===== src/rtl/img_src_ctrl.sv =====
// Image source controller: reads pixels from a byte source in raster order and
// streams them through a 4-entry skid FIFO with sof/eol sideband.
//
// state | meaning
// IDLE  | waiting for start
// LINE  | issuing source reads for the current line
// HGAP  | idle gap between lines
// DRAIN | waiting for FIFO and in-flight read to empty, then frame_done
// VGAP  | idle gap between frames in continuous mode
module img_src_ctrl #(
    parameter int DATA_WIDTH = 8,
    parameter int IMG_W      = 640,
    parameter int IMG_H      = 480,
    parameter int H_GAP      = 16,
    parameter int V_GAP      = 64
) (
    input  logic                  clk,
    input  logic                  rst,
    input  logic                  start,
    input  logic                  continuous,
    output logic                  busy,
    output logic                  src_rd_en,
    input  logic                  src_valid,
    input  logic [DATA_WIDTH-1:0] src_data,
    output logic [DATA_WIDTH-1:0] m_data,
    output logic                  m_valid,
    input  logic                  m_ready,
    output logic                  m_sof,
    output logic                  m_eol,
    output logic                  frame_done
);

    typedef enum logic [2:0] {IDLE, LINE, HGAP, DRAIN, VGAP} state_t;

    localparam logic [11:0] X_LAST = 12'(IMG_W - 1);
    localparam logic [11:0] Y_LAST = 12'(IMG_H - 1);
    localparam logic [15:0] H_LOAD = (H_GAP > 0) ? 16'(H_GAP - 1) : 16'd0;
    // The frame_done cycle is the first idle cycle of the inter-frame gap.
    localparam logic [15:0] V_LOAD = (V_GAP > 1) ? 16'(V_GAP - 2) : 16'd0;

    state_t state, state_nxt;

    logic [11:0] x, y;
    logic [15:0] gap_cnt;
    logic        in_flight, tag_sof, tag_eol;
    logic        x_last, y_last, gap_done;

    logic [DATA_WIDTH+1:0] fifo_mem [4];
    logic [1:0]            wr_ptr, rd_ptr;
    logic [2:0]            fifo_cnt;
    logic                  wr_en, pop;

    assign x_last   = (x == X_LAST);
    assign y_last   = (y == Y_LAST);
    assign gap_done = (gap_cnt == 16'd0);
    assign busy     = (state != IDLE);

    // Beats returning after a reset have no matching read and are dropped.
    assign wr_en   = src_valid && in_flight;
    assign m_valid = (fifo_cnt != 3'd0);
    assign pop     = m_valid && m_ready;
    assign {m_data, m_sof, m_eol} = m_valid ? fifo_mem[rd_ptr] : '0;

    always_ff @(posedge clk or posedge rst) begin
        if (rst) begin
            state <= IDLE;
        end else begin
            state <= state_nxt;
        end
    end

    always_comb begin
        state_nxt  = state;
        src_rd_en  = 1'b0;
        frame_done = 1'b0;
        case (state)
            IDLE: begin
                if (start) state_nxt = LINE;
            end
            LINE: begin
                src_rd_en = (fifo_cnt + {2'b00, in_flight}) < 3'd4;
                if (src_rd_en && x_last) state_nxt = y_last ? DRAIN : HGAP;
            end
            HGAP: begin
                if (gap_done) state_nxt = LINE;
            end
            DRAIN: begin
                if (!m_valid && !in_flight) begin
                    frame_done = 1'b1;
                    state_nxt  = continuous ? VGAP : IDLE;
                end
            end
            VGAP: begin
                if (gap_done) state_nxt = LINE;
            end
            default: state_nxt = IDLE;
        endcase
    end

    always_ff @(posedge clk or posedge rst) begin
        if (rst) begin
            x         <= '0;
            y         <= '0;
            gap_cnt   <= '0;
            in_flight <= 1'b0;
            tag_sof   <= 1'b0;
            tag_eol   <= 1'b0;
        end else begin
            in_flight <= src_rd_en;
            if (src_rd_en) begin
                tag_sof <= (x == 12'd0) && (y == 12'd0);
                tag_eol <= x_last;
                x       <= x_last ? 12'd0 : x + 12'd1;
                gap_cnt <= H_LOAD;
            end
            case (state)
                IDLE: begin
                    if (start) begin
                        x <= '0;
                        y <= '0;
                    end
                end
                HGAP: begin
                    if (gap_done) y <= y + 12'd1;
                    else          gap_cnt <= gap_cnt - 16'd1;
                end
                DRAIN: gap_cnt <= V_LOAD;
                VGAP: begin
                    if (gap_done) begin
                        x <= '0;
                        y <= '0;
                    end else begin
                        gap_cnt <= gap_cnt - 16'd1;
                    end
                end
                default: ;
            endcase
        end
    end

    always_ff @(posedge clk) begin
        if (wr_en) fifo_mem[wr_ptr] <= {src_data, tag_sof, tag_eol};
    end

    always_ff @(posedge clk or posedge rst) begin
        if (rst) begin
            wr_ptr   <= '0;
            rd_ptr   <= '0;
            fifo_cnt <= '0;
        end else begin
            if (wr_en) wr_ptr <= wr_ptr + 2'd1;
            if (pop)   rd_ptr <= rd_ptr + 2'd1;
            case ({wr_en, pop})
                2'b10:   fifo_cnt <= fifo_cnt + 3'd1;
                2'b01:   fifo_cnt <= fifo_cnt - 3'd1;
                default: fifo_cnt <= fifo_cnt;
            endcase
        end
    end

endmodule


===== config.mk =====
export PLATFORM = asap7
export DESIGN_NAME = img_src_ctrl
export DESIGN_NICKNAME = d
export VERILOG_FILES = /design/src/rtl/img_src_ctrl.sv
export SDC_FILE = /design/constraint.sdc
export NUM_CORES = 1
export LEC_CHECK = 0
export BUFFER_PORTS_ARGS = -buffer_cell BUFx2_ASAP7_75t_R
export CAP_MARGIN = 20
export CORE_UTILIZATION = 45
export CORNER = BC
export CTS_CLUSTER_DIAMETER = 25
export DETAILED_ROUTE_END_ITERATION = 10
export PLACE_DENSITY = 0.61
export REMOVE_ABC_BUFFERS = 1
export SLEW_MARGIN = 40
export SYNTH_ARGS = -nofsm -noshare
export SYNTH_HDL_FRONTEND = slang
export SYNTH_SLANG_ARGS = --single-unit

===== constraint.sdc =====
# times in ps, capacitances in fF
create_clock -name clk -period 750 [get_ports clk]
set_clock_uncertainty 20 [all_clocks]
set_input_delay 75 -clock clk [delete_from_list [all_inputs] [get_ports clk]]
set_output_delay 75 -clock clk [all_outputs]
set_load 5 [all_outputs]

== Word-level counts from Yosys, hierarchy flattened ==
Memories as Yosys holds them, arrays and structs flattened.
Cells that the tools add are included.

* Flip-flop bits (word level): 53
* Memory bits (writable): 40
* Input bits: 14
* Output and inout port bits: 14
* Memories: 1

* Add/subtract/negate cells: 8
* Magnitude comparators: 1
* Eq/ne operators: 14
* Muxes and demuxes: 26
* Reductions and logical operators: 18

{| class="wikitable"
|+ Memory list
! memory !! depth !! width !! read ports !! clocked after Yosys merged registers in !! write ports !! RTL line !! RTL
|-
| fifo_mem || 4 || 10 || 1 || 0 || 1 || 48 || <nowiki>logic [DATA_WIDTH+1:0] fifo_mem [4];</nowiki>
|}

{| class="wikitable"
|+ Operators with widths
! cell !! number
|-
| 2-to-1 mux 12 bit || 7
|-
| one-hot mux 12 bit (3 select lines) || 1
|-
| 2-to-1 mux 16 bit || 2
|-
| one-hot mux 16 bit (2 select lines) || 1
|-
| adder 12 x 1 -> 12 bit (second input constant) || 2
|-
| zero test 12 bit || 2
|-
| one-hot mux 12 bit (2 select lines) || 1
|-
| zero test 16 bit || 1
|-
| subtractor 16 x 1 -> 16 bit (second input constant) || 1
|-
| 2-to-1 mux 3 bit || 5
|-
| == test 12 x 10 -> 1 bit (second input constant) || 1
|-
| == test 12 x 9 -> 1 bit (second input constant) || 1
|-
| one-hot mux 3 bit (4 select lines) || 1
|-
| 2-to-1 mux 10 bit || 1
|-
| inequality test 2 bit (second input constant) || 5
|-
| nonzero test 3 bit || 3
|-
| AND reduction 4 bit || 2
|-
| == test 3 x 2 -> 1 bit (second input constant) || 2
|-
| 2-to-1 mux 1 bit || 6
|-
| one-hot mux 3 bit (2 select lines) || 1
|-
| logical AND 1 bit || 5
|-
| adder 2 x 1 -> 2 bit (second input constant) || 2
|-
| adder 3 x 1 -> 3 bit || 1
|-
| adder 3 x 1 -> 3 bit (second input constant) || 1
|-
| 11 further kinds || 12
|}

== Logic depth before layout (Yosys ltp) ==
Gate-level depths: netlist (run 1).

* Depth after elaboration: 6
* Depth in mapped cells: 10

== Least setup slack after synthesis (run 1) ==
No wires, ideal clock.

* Path type: flip-flop to flip-flop
* Start: register fifo_cnt[0]
* End: register gap_cnt[10]
* Data arrival time: 222.4 ps
* Data required time: 714.8 ps
* Setup slack: 492.4 ps
* Cell stages (with the launch flop): 10
* Cell sequence: DFFASRHQNx1 > OR3x1 > XOR2x2 > OR2x2 > BUFx6f > INVx4 > OR3x1 > BUFx6f > OA211x2 > AOI21x1

* Longest elaborated chain between the ends: 6

{| class="wikitable"
|+ RTL lines
! what !! RTL line !! RTL
|-
| start: declaration || 50 || <nowiki>logic [2:0] fifo_cnt;</nowiki>
|-
| start signal: assignment || 154 || <nowiki>2'b10: fifo_cnt <= fifo_cnt + 3'd1;</nowiki>
|-
| start signal: assignment || 155 || <nowiki>2'b01: fifo_cnt <= fifo_cnt - 3'd1;</nowiki>
|-
| start signal: assignment || 156 || <nowiki>default: fifo_cnt <= fifo_cnt;</nowiki>
|-
| adder 3 x 1 -> 3 bit (*) || 81 || <nowiki>src_rd_en = (fifo_cnt + {2'b00, in_flight}) < 3'd4;</nowiki>
|-
| less-than comparator 3 bit (*) || 81 ||
|-
| 2-to-1 mux 1 bit (*) || 76 || <nowiki>case (state)</nowiki>
|-
| via src_rd_en || 22 || <nowiki>output logic src_rd_en,</nowiki>
|-
| 2-to-1 mux 16 bit (*) || 110 || <nowiki>if (src_rd_en) begin</nowiki>
|-
| 2-to-1 mux 16 bit || 124, 129 ||
|-
| one-hot mux 16 bit (2 select lines) (*) || 116 || <nowiki>case (state)</nowiki>
|-
| end signal: assignment || 125 || <nowiki>else gap_cnt <= gap_cnt - 16'd1;</nowiki>
|-
| end signal: assignment || 133 || <nowiki>gap_cnt <= gap_cnt - 16'd1;</nowiki>
|-
| end: declaration || 44 || <nowiki>logic [15:0] gap_cnt;</nowiki>
|}

The timed path passes the listed nets; every way through them passes the cells marked *.
A chain may end at the register's enable or synchronous reset.

== Worst setup path in the final report (run 1) ==
* Start: register state[2]
* End: output port src_rd_en

* Longest elaborated chain between the ends: 2

{| class="wikitable"
|+ RTL lines
! what !! RTL line !! RTL
|-
| start: declaration || 41 || <nowiki>state_t state, state_nxt;</nowiki>
|-
| start signal: assignment || 68 || <nowiki>state <= state_nxt;</nowiki>
|-
| == test 3 x 1 -> 1 bit || 76 ||
|-
| 2-to-1 mux 1 bit || 76 ||
|-
| end: declaration || 22 ||
|}

No other way between the ends.

==> impl_metrics.csv, run 1 <==
group,metric,value,unit
outcome,status,"finished, final reports clean",
yosys,synthCells,520,
yosys,synth_cell_types,38,
detailed_routing,dr.first_iter.drc_count,100,
sta,fin_crit_sh,0.450,
sta,slew_viol_final,0,
yosys,synthAdderAreaFrac,0,
floorplanning,die_x,14.5,um
layout,fin_util,0.499,
global_route,grt_use_m3,0.145,
floorplanning,fp-row-count,46,
worst_setup_path,worstPathArrival,243,ps
placed_design,gp_congestion,0.526,
yosys,yosysWarnings,1,
power_and_ir_drop,ir_drop,2.46,mV
sta,max_freq,2960,MHz
yosys,yosys.area_share.simple,0.241,
clock_tree,cts_setup_buffers,0,
power_and_ir_drop,p_sw_frac,0.382,
clock_tree,clockRootBuffer,"BUFx4",
detailed_routing,via_per_inst,6.78,
clock_tree,clk_latency,49,ps
yosys,syn-cell-area,70.5,um2
power_and_ir_drop,power.density,10400,nW/um2
detailed_routing,avgRoutedWirePerCell,1.77,um
clock_tree,cts_max_path_buffers,2,
detailed_routing,drc,0,
clock_tree,clkTransAtPathRegs,21,ps
placed_design,dpl.hpwl,831,um
yosys,yosysMostFrequentCell,"INVx1",
layout,drive_gt1_frac,0.249,
clock_tree,cts_tree,"built",
run,maxCapViolations,0,
yosys,synth_area_per_cell,0.136,um2
global_route,busiest_layer,"M2",
global_route,grtUsagem2,0.163,
clock_tree,htreeDepth,3,
sta,hold_viol,0,
clock_tree,postCtsResizedCells,0,
yosys,synth_ff_type,"DFFASRHQNx1",
power_and_ir_drop,p_leak,40.8,nW
power_and_ir_drop,p_seq_frac,0.384,
yosys,synth_area_leaders,"DFFASRHQNx1 28%, DFFHQNx1 17%, NAND2x1 6.7%, AO21x1 6.6%, OA21x2 4.5%",
power_and_ir_drop,power.switching,0.307,mW
clock_tree,cts_buffers,9,
sta,slew_headroom,0.564,
yosys,synth_seq_cells,93,
yosys,ys_seq_area_frac,0.450,
floorplanning,core_area,155,um2
placed_design,pre_cts_slack,451,ps
worst_setup_path,path_max_fanout,11,
power_and_ir_drop,p_total,0.803,mW
global_route,grt_use_total,0.0723,
floorplanning,die_y,14.5,um
global_route,grt_overflow,0,
clock_tree,cts_hold_buf,0,
placed_design,place.port_buffers,27,
global_route,use_m4,0.0177,
worst_setup_path,start_kind,"register",
global_route,grt_pass1_wl,1990,um
yosys,synthArstFlopShare,0.570,
yosys,synth_top_area_share,0.285,
power_and_ir_drop,comb_power_share,0.489,
layout,diodes,0,
yosys,synth_compound_area_frac,0.207,
sta,rsz0062_at_grt,"false",
sta,tns,0,ps
layout,final_nets,603,
yosys,yosysTopAreaCell,"DFFASRHQNx1",
yosys,synth_commonest_cells,"58 x INVx1, 54 x NAND2x1, 53 x AO21x1, 53 x DFFASRHQNx1, 40 x DFFHQNx1",
floorplanning,dieArea,211,um2
hold_path,worstHoldPathType,"reg -> reg",
floorplanning,io_pins,28,
sta,setup_viol,0,
layout,areaGrowthSynthToFinish,9.63,%
clock_tree,clkSinkCount,93,
detailed_routing,ant_nets,0,
floorplanning,start_util,0.455,
detailed_routing,wl,1210,um
sta,fin_ws,412,ps
global_route,grt_start_max_net_pins,54,
worst_setup_path,required,655,ps
worst_setup_path,crit_type,"reg -> out",
yosys,synth_comb_area_leader,"simple AND/OR/NAND/NOR gates",
detailed_routing,dr_total_vias,4654,
power_and_ir_drop,intPower,0.496,mW
global_route,grt_pass1_vias,4320,
worst_setup_path,end_kind,"output port",
power_and_ir_drop,p_clk_frac,0.127,
sta,min_period,338,ps
sta,tightest_slew,139,ps
yosys,synth_xor_area_frac,0.0341,
detailed_routing,dr.pass1.iters,4,
sequential cells by signal, indices dropped and copies added, names as in the netlist, 2 cells and up:
register and flops:
fifo_mem 40, wr_ptr 2, fifo_cnt 3, gap_cnt 16, x 12, y 12, state 3, rd_ptr 2
final timing paths:
check,start,endpoint,slack [ps],depth (start not counted)
worst max-delay path,state[2],src_rd_en,412,5
worst min-delay path,gap_cnt[15],gap_cnt[15],18,1
worst max register to register,state[2],gap_cnt[10],447,6
worst min register to register,gap_cnt[15],gap_cnt[15],18,1
max in group asynchronous,rst,gap_cnt[0],639,3
min in group asynchronous,rst,x[3],39,3
per-stage QoR:
step	area, um2	hold slack [ps]	std cells
finish	77.3	18.3	686
global route	77.3	18.5	686
CTS	77.3	18.3	686
detailed placement	75.9	17.4	670
global placement	75.4	17.3	667
floorplan	70.7	15.3	547
cells in the final DEF (no fill, tap or decap), types with 4 or more instances in the layout:
master	synthesis	routed
DFFHQNx1	40	40
AND4x1	11	11
XNOR2x2	9	9
TIEHIx1	1	53
BUFx4	0	9
OAI21x1	15	15
BUFx2	16	31
NOR2x1	32	32
INVx1	58	58
OR2x2	8	8
OR4x1	4	4
OA211x2	27	27
AND3x1	25	25
AO21x1	53	53
NAND2x1	54	54
DFFASRHQNx1	53	53
AND2x2	11	11
OR3x1	24	24
OA21x2	31	31
XOR2x2	6	6
AOI21x1	8	8
AND5x1	6	6
cells by family (layout without fill, tap and decap cells):
group                  Yosys count  in the layout
AO/OA/AOI/OAI                  141            141
XOR/XNOR                        15             15
buffers and inverters           84            106
flip-flops                      93             93
other                            1             53
AND/OR/NAND/NOR                186            186
power groups by stage:
stage | logic (mW) | registers, mW | clock network (mW)
3_3_place_gp | 0.376 | 0.326 | 0
2_1_floorplan | 0.324 | 0.319 | 0
4_1_cts | 0.395 | 0.309 | 0.104
3_5_place_dp | 0.394 | 0.314 | 0
5_1_grt | 0.412 | 0.312 | 0.109
6_report | 0.393 | 0.308 | 0.102
worst max-delay path, stage by stage (launching register included):
cell and delay [ps]:
DFFASRHQNx1 70, INVx1 24, OR3x1 32, OR2x2 30
INVx4 12, BUFx2 21
metal layers:
layer,wire length (um),vias up
M3,608,163
M6,0,0
M7,0,-
M5,34,0
M4,74,21
M2,494,2613
M1,-,1857
layout make-up:
type / count / area, um2
repair buffers: 31 / 2.49
flip-flops and latches: 93 / 31.8
tie cells: 53 / 2.32
clock inverters: 2 / 0.146
multi-input cells: 342 / 34.0
inverters: 59 / 2.62
well taps: 92 / 2.68
clock buffers: 14 / 1.33
fillers: 840 / 77.6
(Power assumes the default switching activity.)
==> run 2: changes to the inputs <==
--- a/config.mk
+++ b/config.mk
@@ -11,7 +11,7 @@
 export CORNER = BC
 export CTS_CLUSTER_DIAMETER = 25
 export DETAILED_ROUTE_END_ITERATION = 10
-export PLACE_DENSITY = 0.61
+export PLACE_DENSITY = 0.63
 export REMOVE_ABC_BUFFERS = 1
 export SLEW_MARGIN = 40
 export SYNTH_ARGS = -nofsm -noshare
==> constraint.sdc (replaced) <==
# times in ps, capacitances in fF
create_clock -name clk -period 290 [get_ports clk]
set_clock_uncertainty 20 [all_clocks]
set_input_delay 29 -clock clk [delete_from_list [all_inputs] [get_ports clk]]
set_output_delay 29 -clock clk [all_outputs]
set_load 5 [all_outputs]
==> impl_metrics.csv, run 2 (synthesis gave the netlist of run 1 again) <==
group,metric,value,unit
clock_tree,clkTransAtPathRegs,23,ps
sta,setup_viol,0,
layout,multi_input_area,34.0,um2
sta,slew_viol_final,0,
placed_design,gp_congestion,0.527,
hold_path,worstHoldPathType,"in -> reg",
layout,reg.largest.list,"fifo_mem (40), gap_cnt (16)",
floorplanning,io_pins,28,
sta,fin_crit_sh,0.961,
power_and_ir_drop,ir_drop,7.26,mV
clock_tree,htreeDepth,3,
clock_tree,postCtsResizedCells,0,
worst_setup_path,cp-startpoint,"fifo_cnt[0]",
detailed_routing,dr.pass1.iters,4,
floorplanning,core_area,155,um2
clock_tree,cts_max_path_buffers,2,
detailed_routing,via_per_inst,6.74,
worst_setup_path,r2r_end,"gap_cnt[10]",
worst_setup_path,start_kind,"register",
floorplanning,dieArea,211,um2
detailed_routing,dr_total_vias,4975,
outcome,status,"finished, final reports clean",
sta,holdWs,0.826,ps
layout,largest-register,"fifo_mem",
worst_setup_path,path_max_fanout,8,
sta,min_period,279,ps
floorplanning,die_y,14.5,um
worst_setup_path,end_kind,"register",
layout,final_cell_count_no_fill,738,
hold_path,hp-start,"m_ready",
floorplanning,die_x,14.5,um
clock_tree,clkSinkCount,93,
layout,final_common_cell,"BUFx2",
floorplanning,fp-row-count,46,
sta,tightest_slew,130,ps
sta,max_freq,3590,MHz
placed_design,dpl.hpwl,880,um
sta,rsz0062_at_grt,"false",
worst_setup_path,endpoint,"gap_cnt[10]",
clock_tree,cts_setup_buffers,0,
sta,hold_viol,0,
worst_setup_path,rrSetupSlack,11,ps
worst_setup_path,slowest_delay,59,ps
placed_design,placed_cells,683,
power_and_ir_drop,power.density,26500,nW/um2
floorplanning,start_util,0.455,
layout,largest_reg_flops,40,
clock_tree,cts_buffers,9,
global_route,grt_start_max_net_pins,35,
layout,areaGrowthSynthToFinish,16.0,%
detailed_routing,avgRoutedWirePerCell,1.72,um
worst_setup_path,r2r-start,"fifo_cnt[0]",
detailed_routing,dr.first_iter.drc_count,145,
layout,final_nets,655,
detailed_routing,wl,1270,um
worst_setup_path,worstPathArrival,294,ps
layout,mostFrequentLayoutCells,"66 x BUFx2, 58 x INVx1, 54 x NAND2x1",
global_route,grt_pass1_wl,2110,um
layout,diodes,0,
worst_setup_path,crit_type,"reg -> reg",
sta,slew_headroom,0.594,
worst_setup_path,required,306,ps
worst_setup_path,slowest_stage,"DFFASRHQNx1",
layout,seq_area,31.8,um2
sta,fin_ws,11.2,ps
worst_setup_path,cpMostUsedCell,"OR3x1",
detailed_routing,ant_nets,0,
layout,fillCellCount,816,
clock_tree,clk_latency,51,ps
global_route,grt_use_total,0.0764,
worst_setup_path,worstPathCellList,"OR3x1, XOR2x2, OR2x2, INVx4, OR3x1, OA211x2, AOI21x1",
global_route,grt_overflow,0,
placed_design,pre_cts_slack,17.0,ps
placed_design,place.port_buffers,27,
clock_tree,clockRootBuffer,"BUFx4",
power_and_ir_drop,p_leak,44.5,nW
clock_tree,cts_tree,"built",
worst_setup_path,rr_worst_depth,7,
global_route,grt_pass1_vias,4576,
sta,tns,0,ps
layout,drive_gt1_frac,0.310,
run,maxCapViolations,0,
detailed_routing,drc,0,
==> run 2: cell types whose count changed in the layout (fill, tap and decap cells not counted), sizes merged <==
cell,change
BUF,+48
INV,+3
CKINVDC,+1
==> run 2: worst min-delay path by stage <==
stage,to,cells after the start
2_1_floorplan,fifo_mem[3][2],1
3_3_place_gp,gap_cnt[15],1
3_5_place_dp,gap_cnt[15],1
4_1_cts,rd_ptr[1],4
5_1_grt,state[1],3
6_report,rd_ptr[1],4
==> run 2: worst max-delay path: cells and delay by family (launching register included) <==
family,cells,cell delay [ps]
xor gates and xnor gates,1,30
AOI/OAI and AO/OA,2,49
DFF,1,59
buffers and inverters,1,9
and+or+nand+nor,3,94
==> run 2: power by group <==
part / total (mW) / leakage, nW / switching (mW) / internal (mW)
combinational: 1.07 / 31.3 / 0.517 / 0.550
sequential: 0.784 / 11.7 / 0.130 / 0.654
clock: 0.317 / 1.55 / 0.182 / 0.135
==> run 2: cell type report <==
class                           instances  area share
Tie cell                               53      0.0283
Sequential cell                        93       0.388
Multi-Input combinational cell        342       0.415
Clock buffer                           10      0.0166
Timing Repair Buffer                   83      0.0777
Tap cell                               92      0.0328
Inverter                               59      0.0321
Clock inverter                          6     0.00909
==> run 2: routing by layer <==
layer | wire length (um) | global-route usage | part of all wire
M7 | 0 | 0 | 0
M6 | 2 | 0 | 0.0016
M5 | 23 | 0.0209 | 0.018
M4 | 80 | 0.0152 | 0.063
M3 | 653 | 0.160 | 0.51
M2 | 511 | 0.175 | 0.40
==> run 2: through the flow <==
step / power, mW / cell area [um2] / util
floorplan: 1.66 / 70.7 / -
global placement: 1.82 / 76.9 / 0.496
detailed placement: 1.83 / 76.9 / 0.496
CTS: 2.18 / 81.8 / 0.528
global route: 2.25 / 81.8 / 0.528
finish: 2.17 / 81.8 / 0.528
==> run 2: timing repair <==
| item | in CTS | in global routing |
|---|---|---|
| endpoints found under the hold margin | 56 | 0 |
| endpoints found under the setup margin | 0 | 0 |
| hold buffers | 39 | 0 |
==> run 3: changes to the inputs <==
--- a/config.mk
+++ b/config.mk
@@ -11,7 +11,7 @@
 export CORNER = BC
 export CTS_CLUSTER_DIAMETER = 25
 export DETAILED_ROUTE_END_ITERATION = 10
-export PLACE_DENSITY = 0.63
+export PLACE_DENSITY = 0.61
 export REMOVE_ABC_BUFFERS = 1
 export SLEW_MARGIN = 40
 export SYNTH_ARGS = -nofsm -noshare
==> constraint.sdc (replaced) <==
# times in ps, capacitances in fF
create_clock -name clk -period 280 [get_ports clk]
set_clock_uncertainty 20 [all_clocks]
set_input_delay 28 -clock clk [delete_from_list [all_inputs] [get_ports clk]]
set_output_delay 28 -clock clk [all_outputs]
set_load 5 [all_outputs]
==> impl_metrics.csv, run 3 (synthesis gave the netlist of run 1 again) <==
group,metric,value,unit
outcome,status,"finished, final reports clean",
placed_design,placed_area,77.7,um2
global_route,grt_use_total,0.0773,
sta,fin_crit_sh,0.963,
layout,areaGrowthSynthToFinish,17.1,%
layout,mostFrequentLayoutCells,"66 x BUFx2, 57 x INVx1, 54 x NAND2x1",
worst_setup_path,rr_worst_depth,6,
floorplanning,core_area,155,um2
floorplanning,die_y,14.5,um
placed_design,dpl.hpwl,894,um
layout,final_common_cell,"BUFx2",
detailed_routing,avgRoutedWirePerCell,1.74,um
layout,reg.largest.list,"fifo_mem (40), gap_cnt (16)",
sta,rsz0062_at_grt,"false",
sta,max_freq,3710,MHz
sta,min_period,270,ps
power_and_ir_drop,ir_drop,7.82,mV
clock_tree,cts_tree,"built",
clock_tree,htreeDepth,3,
floorplanning,dieArea,211,um2
detailed_routing,ant_nets,0,
global_route,grt_start_max_net_pins,54,
layout,drive_gt1_frac,0.320,
detailed_routing,dr.first_iter.drc_count,92,
worst_setup_path,required,232,ps
worst_setup_path,start_kind,"register",
worst_setup_path,crit_type,"reg -> out",
sta,tightest_slew,125,ps
sta,tns,0,ps
layout,largest_reg_flops,40,
power_and_ir_drop,p_leak,45.7,nW
floorplanning,die_x,14.5,um
floorplanning,start_util,0.455,
sta,setup_viol,0,
global_route,grt_overflow,0,
clock_tree,clockRootBuffer,"BUFx4",
worst_setup_path,rrSetupSlack,24,ps
sta,hold_viol,0,
power_and_ir_drop,p_total,2.30,mW
global_route,grt_pass1_wl,2130,um
detailed_routing,dr.pass1.iters,4,
worst_setup_path,path_max_fanout,28,
power_and_ir_drop,power.density,27900,nW/um2
detailed_routing,wl,1300,um
worst_setup_path,r2r_end,"y[11]",
worst_setup_path,worstPathArrival,222,ps
layout,diodes,0,
clock_tree,clkTransAtPathRegs,22,ps
detailed_routing,drc,0,
clock_tree,clk_latency,50,ps
worst_setup_path,r2r-start,"y[2]",
hold_path,worstHoldPathType,"in -> async",
layout,fin_util,0.533,
clock_tree,clkSinkCount,93,
global_route,grt_pass1_vias,4611,
clock_tree,cts_max_path_buffers,2,
layout,fin_area,82.6,um2
placed_design,gp_congestion,0.551,
floorplanning,fp-row-count,46,
sta,slew_headroom,0.608,
floorplanning,io_pins,28,
layout,final_nets,663,
layout,largest-register,"fifo_mem",
worst_setup_path,end_kind,"output port",
detailed_routing,via_per_inst,6.58,
run,maxCapViolations,0,
sta,slew_viol_final,0,
detailed_routing,dr_total_vias,4912,
placed_design,place.port_buffers,27,
clock_tree,cts_buffers,9,
## run 3: changes by cell type in the layout (fill, tap and decap cells not counted)
cell / before / now
BUFx3: 16 / 25
BUFx24: 1 / 2
CKINVDCx5p33: 1 / 0
INVx1: 58 / 57
INVx2: 0 / 1
INVx6: 1 / 0
## run 3: metrics by stage
stage / hold slack (ps) / setup WS [ps] / cells
2_1_floorplan: 11.6 / 2.87 / 547
3_3_place_gp: 18.1 / 30.1 / 692
3_5_place_dp: 17.8 / 28.4 / 692
4_1_cts: 1.80 / 8.01 / 746
5_1_grt: 1.17 / 1.84 / 746
6_report: 3.42 / 10.3 / 746
## run 3: where the power goes
group / internal, mW / switching, mW
logic: 0.586 / 0.547
clock network: 0.184 / 0.181
registers: 0.677 / 0.128
total: 1.45 / 0.856
## run 3: per-layer routing
layer / part of all wire / GRT usage / vias up / wire [um]
M1: - / - / 1977 / -
M7: 0 / 0 / - / 0
M4: 0.056 / 0.0207 / 25 / 73
M6: 0 / 0 / 0 / 0
M2: 0.41 / 0.171 / 2725 / 527
M5: 0.016 / 0.0186 / 0 / 21
M3: 0.52 / 0.165 / 185 / 676
## run 3: critical path, stage by stage (launching register included)
cell and delay [ps]:
DFFASRHQNx1 64, BUFx6f 28, NAND2x1 9, OA211x2 26, OA21x2 17, BUFx2 19
## run 3: worst max path at each step
stage,from,to,slack [ps],cells past startpoint
floorplan,state[2],gap_cnt[10],3,7
global placement,y[3],y[11],30,6
detailed placement,y[3],y[11],28,6
CTS,fifo_cnt[0],m_data[4],8,5
global route,rd_ptr[1],m_data[4],2,5
finish,rd_ptr[1],m_data[4],10,5
## run 3: final cells by class
cell class / count / area, um2
tap: 92 / 2.68
multi-input combinational: 342 / 34.0
timing repair buffer: 91 / 7.07
tie: 53 / 2.32
fill: 836 / 72.3
clock inverter: 4 / 0.306
inverter: 59 / 2.64
clock buffer: 12 / 1.87
sequential: 93 / 31.8
## run 3: repair_timing
| item | CTS | global route |
|---|---|---|
| gates resized for setup | 0 | 1 |
| hold buffers | 38 | 0 |
| endpoints found under the setup margin | 0 | 4 |
| setup buffers | 0 | 0 |
| endpoints found under the hold margin | 87 | 0 |
